===== config.mk =====
export PLATFORM = ihp-sg13g2
export DESIGN_NAME = debounce_multi_flat
export DESIGN_NICKNAME = d
export VERILOG_FILES = /design/src/rtl/debounce_multi_pkg.sv /design/src/rtl/debounce_multi_if.sv /design/src/rtl/debounce_prescaler.sv /design/src/rtl/debounce_multi.sv /design/src/flat_wrapper.sv
export SDC_FILE = /design/constraint.sdc
export NUM_CORES = 1
export LEC_CHECK = 0
export ABC_AREA = 1
export BUFFER_PORTS_ARGS = -buffer_cell sg13g2_buf_2
export CORE_AREA = 18 18 247 159
export CTS_BUF_LIST = sg13g2_buf_4 sg13g2_buf_8 sg13g2_buf_16
export DETAILED_ROUTE_END_ITERATION = 8
export DIE_AREA = 0 0 265 177
export HOLD_SLACK_MARGIN = 0.02
export MAX_ROUTING_LAYER = Metal4
export PLACE_DENSITY_LB_ADDON = 0.25
export SKIP_CTS_REPAIR_TIMING = 1
export SYNTH_ARGS = -nofsm -noshare
export SYNTH_HDL_FRONTEND = slang
export SYNTH_SLANG_ARGS = --single-unit
export TNS_END_PERCENT = 30

===== constraint.sdc =====
create_clock -name clk -period 1.9 [get_ports clk]
set_input_delay 0.38 -clock clk [delete_from_list [all_inputs] [get_ports clk]]
set_output_delay 0.38 -clock clk [all_outputs]
set_load 0.05 [all_outputs]

===== src/rtl/debounce_multi_pkg.sv =====
// Shared defaults for the multi-channel push-button debouncer.
package debounce_multi_pkg;

  // Board clock and the time base the filters are usually run at.
  localparam int unsigned BoardClkHz = 50_000_000;
  localparam int unsigned TickHz     = 1_000;

  // Cycles per tick for a given clock, clamped to the prescaler's 16-bit range.
  function automatic int unsigned prescale_for(int unsigned clk_hz, int unsigned tick_hz);
    int unsigned p;
    p = clk_hz / tick_hz;
    if (p < 1) p = 1;
    if (p > 65535) p = 65535;
    return p;
  endfunction

  localparam int unsigned DefPrescale    = prescale_for(BoardClkHz, TickHz);
  localparam int unsigned DefCntW        = 16;
  localparam int unsigned DefHoldW       = 8;
  localparam int unsigned DefHoldTicks   = 200;
  localparam int unsigned DefRepeatTicks = 50;

  // Strobe kinds; the numeric order matches the bit order used by observers.
  typedef enum logic [1:0] {
    EvDown   = 2'd0,
    EvUp     = 2'd1,
    EvLong   = 2'd2,
    EvRepeat = 2'd3
  } btn_event_e;

endpackage


===== src/rtl/debounce_multi_if.sv =====
// Button pins in, debounced levels and strobes out.
interface debounce_multi_if #(
  parameter int unsigned N = 4
) ();

  logic [N-1:0] btn;
  logic         repeat_en;
  logic [N-1:0] btn_state;
  logic [N-1:0] btn_down;
  logic [N-1:0] btn_up;
  logic [N-1:0] btn_long;
  logic [N-1:0] btn_repeat;

  // Board side: drives the raw pins and the repeat enable.
  modport master (
    output btn, repeat_en,
    input  btn_state, btn_down, btn_up, btn_long, btn_repeat
  );

  // Debouncer side.
  modport slave (
    input  btn, repeat_en,
    output btn_state, btn_down, btn_up, btn_long, btn_repeat
  );

endinterface


===== src/rtl/debounce_prescaler.sv =====
// Free-running time-base tick shared by all debouncer channels.
module debounce_prescaler #(
  parameter int unsigned PRESCALE = 1
) (
  input  logic clk_i,
  input  logic rst_ni,
  output logic tick_o
);

  localparam int unsigned CntW = (PRESCALE > 1) ? $clog2(PRESCALE) : 1;
  localparam logic [CntW-1:0] CntLast = CntW'(PRESCALE - 1);

  logic [CntW-1:0] cnt_q, cnt_d;

  // Count 0..PRESCALE-1 and tick on the last value; PRESCALE=1 ticks every cycle.
  always_comb begin
    tick_o = (cnt_q == CntLast);
    cnt_d  = tick_o ? '0 : cnt_q + 1'b1;
  end

  // Counter state.
  always_ff @(posedge clk_i or negedge rst_ni) begin
    if (!rst_ni) begin
      cnt_q <= '0;
    end else begin
      cnt_q <= cnt_d;
    end
  end

endmodule


===== src/rtl/debounce_multi.sv =====
// N-channel push-button debouncer with press/release, long-press and auto-repeat strobes.
module debounce_multi
  import debounce_multi_pkg::*;
#(
  parameter int unsigned N            = 4,
  parameter int unsigned INVERT       = 1,
  parameter int unsigned PRESCALE     = 1,
  parameter int unsigned CNT_W        = DefCntW,
  parameter int unsigned HOLD_W       = DefHoldW,
  parameter int unsigned HOLD_TICKS   = DefHoldTicks,
  parameter int unsigned REPEAT_TICKS = DefRepeatTicks
) (
  input logic             clk,
  input logic             rst_n,
  debounce_multi_if.slave bus
);

  localparam logic              InvBit   = (INVERT != 0);
  localparam logic [HOLD_W-1:0] HoldLast = HOLD_W'(HOLD_TICKS - 1);
  localparam logic [HOLD_W-1:0] RepLast  = HOLD_W'(REPEAT_TICKS - 1);

  logic         tick;
  logic [N-1:0] state_vec, down_vec, up_vec, long_vec, rep_vec;

  debounce_prescaler #(
    .PRESCALE (PRESCALE)
  ) u_prescaler (
    .clk_i  (clk),
    .rst_ni (rst_n),
    .tick_o (tick)
  );

  for (genvar i = 0; i < N; i++) begin : g_ch
    logic              sync0_q, sync1_q;
    logic              state_q, state_d;
    logic              down_q, down_d, up_q, up_d;
    logic              long_q, long_d, rep_q, rep_d;
    logic              long_flag_q, long_flag_d;
    logic [CNT_W-1:0]  cnt_q, cnt_d;
    logic [HOLD_W-1:0] hold_q, hold_d;
    logic              idle, accept;

    // Debounce filter: any agreement with the current level restarts the count.
    always_comb begin
      idle    = (sync1_q == state_q);
      accept  = !idle && tick && (cnt_q == '1);
      cnt_d   = cnt_q;
      if (idle) begin
        cnt_d = '0;
      end else if (tick) begin
        cnt_d = accept ? '0 : cnt_q + 1'b1;
      end
      state_d = accept ? ~state_q : state_q;
      down_d  = accept && !state_q;
      up_d    = accept && state_q;
    end

    // Hold timing: long press first, then repeats; an accepted release overrides both.
    always_comb begin
      hold_d      = hold_q;
      long_flag_d = long_flag_q;
      long_d      = 1'b0;
      rep_d       = 1'b0;
      if (!state_q || up_d) begin
        hold_d      = '0;
        long_flag_d = 1'b0;
      end else if (tick) begin
        if (!long_flag_q) begin
          if (hold_q == HoldLast) begin
            long_d      = 1'b1;
            long_flag_d = 1'b1;
            hold_d      = '0;
          end else if (hold_q != '1) begin
            hold_d = hold_q + 1'b1;
          end
        end else begin
          // With repeat disabled the count parks at the threshold.
          if (hold_q == RepLast) begin
            if (bus.repeat_en) begin
              rep_d  = 1'b1;
              hold_d = '0;
            end
          end else if (hold_q != '1) begin
            hold_d = hold_q + 1'b1;
          end
        end
      end
    end

    // Per-channel state; sync stage 0 applies the pin polarity so 0 means released.
    always_ff @(posedge clk or negedge rst_n) begin
      if (!rst_n) begin
        sync0_q     <= 1'b0;
        sync1_q     <= 1'b0;
        state_q     <= 1'b0;
        down_q      <= 1'b0;
        up_q        <= 1'b0;
        long_q      <= 1'b0;
        rep_q       <= 1'b0;
        long_flag_q <= 1'b0;
        cnt_q       <= '0;
        hold_q      <= '0;
      end else begin
        sync0_q     <= bus.btn[i] ^ InvBit;
        sync1_q     <= sync0_q;
        state_q     <= state_d;
        down_q      <= down_d;
        up_q        <= up_d;
        long_q      <= long_d;
        rep_q       <= rep_d;
        long_flag_q <= long_flag_d;
        cnt_q       <= cnt_d;
        hold_q      <= hold_d;
      end
    end

    assign state_vec[i] = state_q;
    assign down_vec[i]  = down_q;
    assign up_vec[i]    = up_q;
    assign long_vec[i]  = long_q;
    assign rep_vec[i]   = rep_q;
  end

  assign bus.btn_state  = state_vec;
  assign bus.btn_down   = down_vec;
  assign bus.btn_up     = up_vec;
  assign bus.btn_long   = long_vec;
  assign bus.btn_repeat = rep_vec;

endmodule


===== src/flat_wrapper.sv =====
// flat-port wrapper written by rule: the top's interface ports become plain ports
module debounce_multi_flat import debounce_multi_pkg::*;
#(
  parameter int unsigned N            = 4,
  parameter int unsigned INVERT       = 1,
  parameter int unsigned PRESCALE     = 1,
  parameter int unsigned CNT_W        = DefCntW,
  parameter int unsigned HOLD_W       = DefHoldW,
  parameter int unsigned HOLD_TICKS   = DefHoldTicks,
  parameter int unsigned REPEAT_TICKS = DefRepeatTicks
)
  (clk, rst_n, bus_btn, bus_repeat_en, bus_btn_state, bus_btn_down, bus_btn_up, bus_btn_long, bus_btn_repeat);
  debounce_multi_if #(.N(N)) bus_i ();
  input logic clk;
  input logic rst_n;
  input wire logic [$bits(bus_i.btn)-1:0] bus_btn;
  input wire logic [$bits(bus_i.repeat_en)-1:0] bus_repeat_en;
  output wire logic [$bits(bus_i.btn_state)-1:0] bus_btn_state;
  output wire logic [$bits(bus_i.btn_down)-1:0] bus_btn_down;
  output wire logic [$bits(bus_i.btn_up)-1:0] bus_btn_up;
  output wire logic [$bits(bus_i.btn_long)-1:0] bus_btn_long;
  output wire logic [$bits(bus_i.btn_repeat)-1:0] bus_btn_repeat;
  assign bus_i.btn = bus_btn;
  assign bus_i.repeat_en = bus_repeat_en;
  assign bus_btn_state = bus_i.btn_state;
  assign bus_btn_down = bus_i.btn_down;
  assign bus_btn_up = bus_i.btn_up;
  assign bus_btn_long = bus_i.btn_long;
  assign bus_btn_repeat = bus_i.btn_repeat;
  debounce_multi #(.N(N), .INVERT(INVERT), .PRESCALE(PRESCALE), .CNT_W(CNT_W), .HOLD_W(HOLD_W), .HOLD_TICKS(HOLD_TICKS), .REPEAT_TICKS(REPEAT_TICKS)) u_core (.clk(clk), .rst_n(rst_n), .bus(bus_i));
endmodule

==> Word-level counts from Yosys, hierarchy flattened <==
Index checks and enable logic that the tools add are counted.
{ "word_totals": {"inputBits": 7, "mem_bits_ro": 0, "ram_bits": 0, "n_memories": 0, "out_inout_bits": 20, "ff_bits": 129, "latchBits": 0} }
{ "classes": {"eq_ne": 32, "addsub": 9, "order_cmp": 0, "shift": 0, "n_reduce_logical": 32, "multipliers": 0, "div_mod_pow": 0, "mux": 83, "bitwise_logic": 9} }
{ "ops": {"columns": ["cell", "n"], "rows": [
  ["$mux 8", 25],
  ["$mux 16", 12],
  ["$add 16x1->16 const B", 4],
  ["$eq 16x16->1 const B", 4],
  ["$mux 1", 46],
  ["$add 8x1->8 const B", 4],
  ["$eq 8x6->1 const B", 4],
  ["$eq 8x8->1 const B", 4],
  ["$ne 8x8->1 const B", 4],
  ["$logic_and 1x1->1", 16],
  ["$ne 2x1->1 const B", 8],
  ["$ne 4x4->1 const B", 4],
  ["$not 1->1", 9],
  ["$logic_not 1->1", 8],
  ["$reduce_and 2->1", 4],
  ["$eq 1x1->1", 4],
  ["$logic_or 1x1->1", 4],
  ["$add 1x1->1 const B", 1]
]} }

==> Depth between registers and ports, before layout <==
Gate-level depths: netlist (run 1).
{ "logic_depth": {"ltp_word": 8, "mapped_depth": 12, "depth_no_buf": 12} }

==> Modules after synthesis <==
From an unflattened synthesis (run 1), not the netlist that was laid out.
{ "hier_totals": {"cells_unflattened": 821, "hier_area_um2": 11924.1} }
{ "by_module_without_submodules": {"columns": ["module", "cells_per_inst", "area_each_um2", "instances"], "rows": [
  ["debounce_multi", 819, 11909.6, 1],
  ["debounce_prescaler", 2, 14.5, 1]
]} }

==> Worst setup path before layout (run 1) <==
No wires, ideal clock.
{ "synth_path": {"path_kind": "register to register", "start": "register u_core.g_ch[3].cnt_q[0]", "end": "register u_core.g_ch[3].hold_q[4]", "setup_slack_ns": 0.579, "setup_time_ns": 0.120, "required_ns": 1.780, "stages_incl_launch_ff": 11, "arrival_time_ns": 1.201, "path_buffers": 1, "cell_sequence": "dfrbpq_1 > nand3_1 > nor3_2 > nand4_1 > nor3_2 > nand4_1 > buf_4 > nand2_2 > inv_4 > nand2_2 > nand2_1"} }
{ "synth_between": {"elab_chain_cells": 6} }
{ "synth_lines": {"columns": ["item", "line", "rtl"], "rows": [
  ["start: declaration", "debounce_multi.sv:39", "logic [CNT_W-1:0] cnt_q, cnt_d;"],
  ["start signal: assignment", "debounce_multi.sv:112", "cnt_q <= cnt_d;"],
  ["$eq 16x16->1 (*)", "debounce_multi.sv:46", "accept = !idle && tick && (cnt_q == '1);"],
  ["$logic_and 1x1->1 (*)", "debounce_multi.sv:46", null],
  ["$logic_and 1x1->1 (*)", "debounce_multi.sv:55", "up_d = accept && state_q;"],
  ["$logic_or 1x1->1 (*)", "debounce_multi.sv:64", "if (!state_q || up_d) begin"],
  ["$ne 4x4->1 (no line) or $ne 2x1->1 (tied branches)", null, null],
  ["$reduce_and 2->1 (no line)", null, null],
  ["end signal: assignment", "debounce_multi.sv:113", "hold_q <= hold_d;"],
  ["end: declaration", "debounce_multi.sv:40", "logic [HOLD_W-1:0] hold_q, hold_d;"]
]} }
Every way passes the cells marked *; elsewhere a longest branch is shown, timed or not.
A chain may end at the register's enable or synchronous reset.

==> Worst setup path after layout (run 1) <==
Ends and elaborated chain as after synthesis.

==> flow_summary.toml, run 1 <==
[sta]
fmax_ghz = 0.595
setup_viol = 0
max_slew_margin_pct = 88.3
grt_setup_unrepaired = "yes"
finalMaxSlewViolations = 0
drv_fanout = 1
skew_ns = 0.00632
hold_viol = 0
holdWs_ns = 0.124
period_minus_slack_ns = 1.68
period_share_pct = 88.4
setup_ws_ns = 0.220
worstMarginPinSlew_ns = 0.294

[detailed_routing]
final_antenna_net_count = 0
via_per_inst = 5.72
dr.pass1.iters = 4
drt_iter0_markers = 170
num_vias = 4372
wl_per_cell_um = 21.4
drt_wl_total_um = 16400
route.detailed.drc = 0

[final_layout]
fill_cells = 1974
postLayoutCoreUtil_pct = 39.2
n_antenna_cell = 0
area_growth_pct = 15.3
finalInstanceArea_um2 = 12500
regArea_um2 = 6270
final_cells = 764
nNetsFinal = 773
drive_gt1_share_pct = 14.3
multi_input_area_um2 = 3620

[power_and_ir_drop]
leakagePower_nw = 1280
pwr-share-seq_pct = 50.9
switchingPower_w = 0.00105
p_sw_share_pct = 14.5
clkPwrFrac_pct = 47.9
power_frac_comb_pct = 1.1
p_int_w = 0.00618
ir_drop_mv = 9.81
p_per_area_nw_per_um2 = 578

[global_route]
track_usage_pct = 6.79
grt_pass1_vias = 4674
grt_first_pass_wirelength_um = 27500
grt_overflow_total = 0
grt_max_degree = 17
antenna_found_initial = 0

[clock_tree]
cts-root-buf = "buf_8"
cts_tree = "done"
clockBufferDepth = 3
cts_sinks = 128
clkTransAtPathRegs_ns = 0.02
clk_latency_ns = 0.36
cts_max_level = 5
cts_made_buffers = 49

[die]
die_area_um2 = 46900
start_util_pct = 34.0
tap-cell-count = 0
fp.dieH_um = 177
design.portCount = 27
die_x_um = 265
core_area_um2 = 32000
std_cell_rows = 37

[status]
status = "finished, violations left"
violations = "max-fanout violations"

[placed_design]
place_area_um2 = 11000
dp_cells = 713
dp_hpwl_um = 11900
place.port_buffers = 26
routabilityCongestion = 0.562
place_ws_ns = 0.167

[worst_hold_path]
hold_path.class = "in2reg"

[worst_setup_path]
startpoint_type = "flop"
critPathMaxFanout = 7
crit_type = "reg2reg"
endpoint_kind = "flop"
crit_required_ns = 2.14
cp.arrival_ns = 1.92

[synthesis]
synth_area_per_cell_um2 = 15.7
synth-seq-area-share_pct = 57.8
syn_area_um2 = 10900
synth_cell_types = 24
synth_seq_cells = 128
syn-instance-count = 691
synth_fp_nets = 698
yosys_warnings = 1

[run]
drv_cap = 0
-- kinds of logic (layout without fill, tap and decap cells) --
| kind of cell | after synthesis | in the layout | synth area share, % |
|---|---|---|---|
| compound gates | 31 | 31 | 2.59 |
| xor+xnor | 8 | 8 | 1.07 |
| buf+inv | 148 | 221 | 8.91 |
| flops | 128 | 128 | 57.8 |
| simple gates | 376 | 376 | 29.7 |
-- cells in the final DEF (no fill, tap or decap), types with 22 or more instances in the layout --
cell / n
nor3_1: 76
nand4_1: 22
inv_1: 109
nor2_1: 147
buf_8: 33
dfrbpq_1: 128
buf_1: 30
a21oi_1: 26
nand2_1: 66
buf_2: 28
-- worst max-delay path, stage by stage, from the launching register on --
cell and delay [ns]:
dfrbpq_1 0.20, nand3_1 0.15, nor3_2 0.15, nand4_1 0.26, nor3_2 0.18, nand4_1 0.30
nand2_2 0.18, inv_4 0.06, nand2_2 0.04, nand2_1 0.05
-- worst paths after layout --
check | start | endpoint | slack, ns | cells past startpoint
min in group asynchronous | rst_n | u_core.g_ch[1].cnt_q[1]$_DFF_PN0_ | 0.28 | 1
worst min-delay path | bus_btn[1] | u_core.g_ch[1].sync0_q$_DFF_PN0_ | 0.12 | 2
max in group asynchronous | rst_n | u_core.g_ch[3].down_q$_DFF_PN0_ | 1.07 | 4
worst min register to register | u_core.g_ch[3].sync0_q$_DFF_PN0_ | u_core.g_ch[3].sync1_q$_DFF_PN0_ | 0.19 | 0
worst max register to register | u_core.g_ch[3].cnt_q[0]$_DFF_PN0_ | u_core.g_ch[3].hold_q[4]$_DFFE_PN0P_ | 0.22 | 9
worst max-delay path | u_core.g_ch[3].cnt_q[0]$_DFF_PN0_ | u_core.g_ch[3].hold_q[4]$_DFFE_PN0P_ | 0.22 | 9
-- power by group through the flow --
stage | clock [W] | combinational, W | sequential, W
floorplan | 0 | 0.0000240 | 0.00371
global placement | 0 | 0.0000839 | 0.00371
detailed placement | 0 | 0.0000857 | 0.00371
CTS | 0.00352 | 0.0000864 | 0.00368
global route | 0.00367 | 0.0000958 | 0.00368
finish | 0.00346 | 0.0000827 | 0.00368
-- flip-flops by register name, indices dropped and copies added, names as in the netlist --
name                     flops
u_core.g_ch.long_flag_q      4
u_core.g_ch.up_q             4
u_core.g_ch.sync1_q          4
u_core.g_ch.long_q           4
u_core.g_ch.cnt_q           64
u_core.g_ch.rep_q            4
u_core.g_ch.down_q           4
u_core.g_ch.state_q          4
u_core.g_ch.hold_q          32
u_core.g_ch.sync0_q          4
-- synthesized netlist by cell type (all sizes together) --
| cell type | n | area share (%) |
|---|---|---|
| nor2 | 147 | 9.8 |
| and2 | 4 | 0.33 |
| nor2b | 18 | 1.6 |
| and3 | 2 | 0.23 |
| nand2 | 79 | 5.7 |
| nand2b | 6 | 0.50 |
| xnor2 | 4 | 0.53 |
| nor4 | 4 | 0.80 |
| nand4 | 22 | 2.2 |
| o21ai | 5 | 0.42 |
| a21oi | 26 | 2.2 |
| inv | 113 | 5.9 |
| xor2 | 4 | 0.53 |
| nor3 | 84 | 7.6 |
| buf | 35 | 3.0 |
| nand3b | 2 | 0.23 |
| dfrbpq | 128 | 58 |
| nand3 | 8 | 0.67 |
-- metal layers --
layer / vias up / wire [um] / share of wire [%] / global-route usage [%]
Metal4: 0 / 123 / 0.75 / 0
Metal5: - / 0 / 0 / -
Metal2: 1944 / 8650 / 53 / 11.4
Metal3: 24 / 7600 / 46 / 8.52
Metal1: 2404 / - / - / -
-- per-stage QoR --
step	setup TNS (ns)	power, W
floorplan	0	0.00373
global placement	0	0.00379
detailed placement	0	0.00379
CTS	0	0.00729
global route	-0.0453	0.00745
finish	0	0.00723
-- final cells by class --
class / count / share of cell area (%)
timing repair buffer: 59 / 3.89
sequential: 128 / 50.1
multi-input combinational: 415 / 28.9
clock buffer: 49 / 12.0
inverter: 113 / 5.09
Power figures use the tool's default switching activity.
==> inputs of run 2 (changes only) <==
==> constraint.sdc (replaced) <==
create_clock -name clk -period 1.6 [get_ports clk]
set_input_delay 0.32 -clock clk [delete_from_list [all_inputs] [get_ports clk]]
set_output_delay 0.32 -clock clk [all_outputs]
set_load 0.05 [all_outputs]
==> run 2 against run 1 <==
Effect of this change:
- the flow still finishes with violations (max-fanout violations)
- combinational power increased by 21%
- worst hold slack lost 0.060 ns
- final area is 2.6% higher
- critical endpoint is now u_core.g_ch[3].cnt_q[15]$_DFF_PN0_
- highest routed layer unchanged
==> flow_summary.toml, run 2 (same netlist as run 1, synthesis figures left out) <==
[status]
status = "finished, violations left"
violations = "max-fanout violations"

[final_layout]
drive_gt1_share_pct = 16.3
regMostFlops = "u_core.g_ch.cnt_q"
postLayoutCoreUtil_pct = 40.2
top_regs = "u_core.g_ch.cnt_q (64), u_core.g_ch.hold_q (32)"
n_antenna_cell = 0
largest_reg_flops = 64
layout_common_cells = "nor2_1, dfrbpq_1, inv_1"
fill_cells = 1946
finalInstanceArea_um2 = 12800
area_growth_pct = 18.3
final_common_cell = "nor2_1"
nNetsFinal = 806

[clock_tree]
cts_max_level = 5
clockBufferDepth = 3
clk_latency_ns = 0.37
cts_sinks = 128
cts_made_buffers = 49
cts_tree = "done"
clkTransAtPathRegs_ns = 0.02
cts-root-buf = "buf_8"

[power_and_ir_drop]
p_int_w = 0.00735
fin_total_pwr_w = 0.00860
power_frac_comb_pct = 1.2
p_sw_share_pct = 14.5
leakagePower_nw = 1270
p_per_area_nw_per_um2 = 669
pwr-share-seq_pct = 50.9
switchingPower_w = 0.00125
ir_drop_mv = 8.84
clkPwrFrac_pct = 48.0

[worst_setup_path]
crit_path_max_incr_delay_ns = 0.19
rrSetupSlack_ns = 0.11
critPathMaxFanout = 3
cp.arrival_ns = 1.74
crit_path_top_delay_cell = "dfrbpq_2"
worstSetupStartpoint = "u_core.g_ch[3].cnt_q[0]$_DFF_PN0_"
crit_chain = "nand3_1 -> nor3_2 -> nand4_1 -> buf_2 -> nor3_2 -> buf_1 -> nand2_1 -> nor2b_2 -> nand2_2 -> xnor2_1 -> nor2_1"
endpoint_kind = "flop"
crit_required_ns = 1.85
cp.depth = 11
startpoint_type = "flop"
rr_worst_depth = 11
cp_common_cell = "nor3_2"
crit_end = "u_core.g_ch[3].cnt_q[15]$_DFF_PN0_"
rr_endpoint = "u_core.g_ch[3].cnt_q[15]$_DFF_PN0_"
r2r-start = "u_core.g_ch[3].cnt_q[0]$_DFF_PN0_"
crit_type = "reg2reg"
path_buf_inv = 2
critPathTopFamily = "simple AND/OR/NAND/NOR gates"

[die]
design.portCount = 27
core_area_um2 = 32000
fp.dieH_um = 177
start_util_pct = 34.0
die_area_um2 = 46900
die_x_um = 265
tap-cell-count = 0
std_cell_rows = 37

[detailed_routing]
num_vias = 4504
route.detailed.drc = 0
wl_per_cell_um = 21.7
via_per_inst = 5.65
dr.pass1.iters = 5
drt_wl_total_um = 17300
final_antenna_net_count = 0
drt_iter0_markers = 188

[placed_design]
dp_hpwl_um = 12400
place_area_um2 = 11100
routabilityCongestion = 0.569
place.port_buffers = 26

[sta]
period_minus_slack_ns = 1.49
grt_setup_unrepaired = "yes"
skew_ns = 0.00701
hold_viol = 0
drv_fanout = 1
period_share_pct = 93.3
finalSetupTns_ns = 0
worstMarginPinSlew_ns = 0.291
fmax_ghz = 0.670
holdWs_ns = 0.0641
finalMaxSlewViolations = 0
max_slew_margin_pct = 88.4
setup_viol = 0

[run]
drv_cap = 0

[worst_hold_path]
hold_path.class = "in2reg"
min_path_cells = 2

[global_route]
track_usage_pct = 6.88
grt_first_pass_wirelength_um = 27700
grt_overflow_total = 0
antenna_found_initial = 0
grt_max_degree = 17
grt_pass1_vias = 4694
run 2: cell count changes in the layout (fill, tap and decap cells not counted), moves of 2 or more:
cell and delta:
nor2_1 -6, dfrbpq_1 -2, buf_1 +26, nand2_2 +3, nand2_1 -3, buf_2 +5
dfrbpq_2 +2, nor3_1 -3, nor2_2 +6, nor3_2 +3
run 2: final cells by class:
class / count / area, um2 / share of cell area, %
flip-flops and latches: 128 / 6270 / 48.9
clock buffers: 49 / 1500 / 11.7
multi-input cells: 415 / 3670 / 28.6
repair buffers: 92 / 751 / 5.85
inverters: 113 / 637 / 4.96
run 2: per-stage QoR:
| step | cells | setup slack [ns] |
|---|---|---|
| 6_report | 797 | 0.108 |
| 5_1_grt | 797 | -0.0611 |
| 4_1_cts | 770 | 0.0140 |
| 3_3_place_gp | 721 | 0.0953 |
| 2_1_floorplan | 691 | 0.279 |
| 3_5_place_dp | 721 | 0.0214 |
run 2: worst reg2reg max path: stages (launching register included):
cell      delay, ns
dfrbpq_2       0.19
nand3_1        0.16
nor3_2         0.17
nand4_1        0.13
buf_2          0.12
nor3_2         0.12
buf_1          0.11
nand2_1        0.07
nor2b_2        0.10
nand2_2        0.07
xnor2_1        0.10
nor2_1         0.05
run 2: power groups by stage:
stage	Combinational, W	Clock [W]	Sequential (W)
floorplan	0.0000285	0	0.00440
global placement	0.0000974	0	0.00440
detailed placement	0.000100	0	0.00440
CTS	0.000101	0.00417	0.00437
global route	0.000115	0.00435	0.00437
finish	0.000100	0.00412	0.00437
run 2: how the worst min path moves through the flow:
| stage | to | slack [ns] | from |
|---|---|---|---|
| global route | u_core.g_ch[1].sync0_q$_DFF_PN0_ | 0.05 | bus_btn[1] |
| detailed placement | u_core.g_ch[3].sync1_q$_DFF_PN0_ | 0.19 | u_core.g_ch[3].sync0_q$_DFF_PN0_ |
| global placement | u_core.g_ch[1].sync1_q$_DFF_PN0_ | 0.19 | u_core.g_ch[1].sync0_q$_DFF_PN0_ |
| floorplan | u_core.g_ch[0].sync1_q$_DFF_PN0_ | 0.18 | u_core.g_ch[0].sync0_q$_DFF_PN0_ |
| finish | u_core.g_ch[1].sync0_q$_DFF_PN0_ | 0.06 | bus_btn[1] |
| CTS | u_core.g_ch[3].sync0_q$_DFF_PN0_ | 0.03 | bus_btn[3] |
run 2: routing by layer:
metal / global-route usage [%] / wire [um] / vias to the layer above
Metal1: - / - / 2471
Metal2: 12.2 / 9600 / 1984
Metal3: 8.10 / 7450 / 49
Metal4: 0 / 244 / 0
Metal5: - / 0 / -
==> inputs of run 3 (changes only) <==
--- a/config.mk
+++ b/config.mk
@@ -5,15 +5,15 @@
 export SDC_FILE = /design/constraint.sdc
 export NUM_CORES = 1
 export LEC_CHECK = 0
-export ABC_AREA = 1
 export BUFFER_PORTS_ARGS = -buffer_cell sg13g2_buf_2
-export CORE_AREA = 18 18 247 159
+export CORE_AREA = 18 18 248 160
 export CTS_BUF_LIST = sg13g2_buf_4 sg13g2_buf_8 sg13g2_buf_16
 export DETAILED_ROUTE_END_ITERATION = 8
-export DIE_AREA = 0 0 265 177
+export DIE_AREA = 0 0 266 178
 export HOLD_SLACK_MARGIN = 0.02
 export MAX_ROUTING_LAYER = Metal4
 export PLACE_DENSITY_LB_ADDON = 0.25
+export SETUP_SLACK_MARGIN = 0.4
 export SKIP_CTS_REPAIR_TIMING = 1
 export SYNTH_ARGS = -nofsm -noshare
 export SYNTH_HDL_FRONTEND = slang
==> run 3 against run 2 <==
Effect of this change:
- the run still ends with max-fanout violations unresolved
- area after synthesis is 0.92% higher
- register-to-register slack improved by 0.32 ns
- largest power group unchanged
- total power rose by 0.41%
- clock power hardly changed
- wire length is 3.6% lower
- critical endpoint is now u_core.g_ch[3].rep_q$_DFF_PN0_
- die area rose by 0.94%
- combinational power rose by 12%
- critical path type unchanged
==> flow_summary.toml, run 3 <==
[status]
status = "finished, violations left"
violations = "max-fanout violations"

[global_route]
grtUsagemetal4_pct = 0
track_usage_pct = 6.72
grt_util_metal3_pct = 8.44
grt_overflow_total = 0
antenna_found_initial = 0
grt_pass1_vias = 4601
busiest_layer = "Metal2"
grtUsagemetal2_pct = 11.3
grt_max_degree = 17
grt_first_pass_wirelength_um = 27700

[die]
std_cell_rows = 37
design.portCount = 27
core_area_um2 = 32100
die_area_um2 = 47300
tap-cell-count = 0
fp.dieH_um = 178
start_util_pct = 34.1
die_x_um = 266

[placed_design]
dp_hpwl_um = 11600
routabilityCongestion = 0.567
place.port_buffers = 26
dp_cells = 631

[clock_tree]
cts_made_buffers = 49
clk_latency_ns = 0.36
cts-root-buf = "buf_8"
cts_tree = "done"
clkTransAtPathRegs_ns = 0.02
clockBufferDepth = 3
cts_sinks = 128
cts_max_level = 5

[worst_setup_path]
crit_end = "u_core.g_ch[3].rep_q$_DFF_PN0_"
rrSetupSlack_ns = 0.43
rr_endpoint = "u_core.g_ch[3].rep_q$_DFF_PN0_"
cp.arrival_ns = 1.41
crit_type = "reg2reg"
crit_required_ns = 1.83
worstSetupStartpoint = "u_core.g_ch[3].cnt_q[5]$_DFF_PN0_"
rr_worst_depth = 6
endpoint_kind = "flop"
r2r-start = "u_core.g_ch[3].cnt_q[5]$_DFF_PN0_"
critPathMaxFanout = 8
startpoint_type = "flop"

[run]
drv_cap = 0

[final_layout]
n_antenna_cell = 0
regArea_um2 = 6290
nNetsFinal = 720
layout_common_cells = "dfrbpq_1, nor2_1, buf_1"
final_cells = 711
top_regs = "u_core.g_ch.cnt_q (64), u_core.g_ch.hold_q (32)"
multi_input_area_um2 = 4100
area_growth_pct = 17.5
drive_gt1_share_pct = 15.9
final_common_cell = "dfrbpq_1"
postLayoutCoreUtil_pct = 40.1
largest_reg_flops = 64
regMostFlops = "u_core.g_ch.cnt_q"
fill_cells = 1938

[detailed_routing]
drt_wl_total_um = 16700
num_vias = 4296
wl_per_cell_um = 23.5
final_antenna_net_count = 0
drt_iter0_markers = 202
route.detailed.drc = 0
dr.pass1.iters = 5
via_per_inst = 6.04

[sta]
drv_fanout = 1
fmax_ghz = 0.851
skew_ns = 0.00798
max_slew_margin_pct = 87.2
grt_setup_unrepaired = "yes"
finalMaxSlewViolations = 0
hold_viol = 0
period_minus_slack_ns = 1.17
period_share_pct = 73.4
setup_viol = 0
finalSetupTns_ns = 0
worstMarginPinSlew_ns = 0.321

[synthesis]
synth_area_per_cell_um2 = 17.8
yosys_warnings = 1
ys.flop_type = "dfrbpq_1"
synth_fp_nets = 623
syn-instance-count = 616
synthMostInstantiatedCell = "dfrbpq_1"
yosysTopAreaCell = "dfrbpq_1"
synth_common_cells = "dfrbpq_1, nor2_1, nand3_1"
synth-seq-area-share_pct = 57.2
syn_area_um2 = 11000
synth_cell_types = 30
synth_area_leaders = "dfrbpq_1, nor2_1, xnor2_1"
synth_seq_cells = 128
synth_top_area_share_pct = 57.2

[worst_hold_path]
hold_path.class = "in2reg"

[power_and_ir_drop]
p_per_area_nw_per_um2 = 671
ir_drop_mv = 8.12
leakagePower_nw = 1280
==> run 3: cell count changes in the layout (fill, tap and decap cells not counted), moves of 10 or more <==
cell / previous run / this run
nand2_2: 16 / 1
and4_1: 0 / 10
xor2_1: 4 / 32
nor3_1: 73 / 21
nand2_1: 63 / 31
xnor2_1: 4 / 39
nor4_1: 0 / 10
nor2_1: 141 / 98
inv_1: 109 / 29
nand3_1: 8 / 42
==> run 3: worst max-delay path: stages (launching register included) <==
cell and delay [ns]:
dfrbpq_1 0.22, nand4_1 0.20, nor4_2 0.23, nand3b_1 0.14, buf_4 0.11, nand2_2 0.08, nor3_1 0.06
==> run 3: how the worst min path moves through the flow <==
stage | from | to | slack (ns) | depth (start not counted)
2_1_floorplan | u_core.g_ch[0].sync0_q$_DFF_PN0_ | u_core.g_ch[0].sync1_q$_DFF_PN0_ | 0.18 | 0
3_3_place_gp | u_core.g_ch[1].sync0_q$_DFF_PN0_ | u_core.g_ch[1].sync1_q$_DFF_PN0_ | 0.19 | 0
3_5_place_dp | u_core.g_ch[0].sync0_q$_DFF_PN0_ | u_core.g_ch[0].sync1_q$_DFF_PN0_ | 0.19 | 0
4_1_cts | bus_btn[3] | u_core.g_ch[3].sync0_q$_DFF_PN0_ | 0.04 | 2
5_1_grt | bus_btn[1] | u_core.g_ch[1].sync0_q$_DFF_PN0_ | 0.03 | 2
6_report | bus_btn[1] | u_core.g_ch[1].sync0_q$_DFF_PN0_ | 0.06 | 2
==> run 3: cells by family (layout without fill, tap and decap cells) <==
kind of cell | after synthesis | count (layout) | synth area share (%)
xor+xnor | 71 | 71 | 9.41
compound gates | 45 | 45 | 3.93
flops | 128 | 128 | 57.2
simple gates | 292 | 292 | 23.8
buf+inv | 80 | 175 | 5.60
==> run 3: routing by layer <==
layer | share of wire [%] | routed length, um
Metal5 | 0 | 0
Metal4 | 0.82 | 136
Metal3 | 47 | 7820
Metal2 | 52 | 8710
==> run 3: final cells by class <==
| cell class | count | area share (%) |
|---|---|---|
| Timing Repair Buffer | 97 | 6.37 |
| Sequential cell | 128 | 48.8 |
| Clock buffer | 49 | 11.7 |
| Inverter | 29 | 1.23 |
| Multi-Input combinational cell | 408 | 31.9 |
==> run 3: through the flow <==
step                hold slack [ns]  instance area (um2)  setup slack, ns  total power [W]
floorplan                     0.184                11000            0.453          0.00445
global placement              0.188                11100            0.263          0.00452
detailed placement            0.186                11100            0.216          0.00453
CTS                          0.0395                12600            0.209          0.00869
global route                 0.0314                12900            0.329          0.00889
finish                       0.0632                12900            0.426          0.00863
==> run 3: power breakdown <==
| part | internal (W) | switching [W] | total [W] |
|---|---|---|---|
| Combinational | 0.0000374 | 0.0000741 | 0.000112 |
| Sequential | 0.00437 | 0.0000202 | 0.00439 |
| Clock | 0.00296 | 0.00117 | 0.00413 |
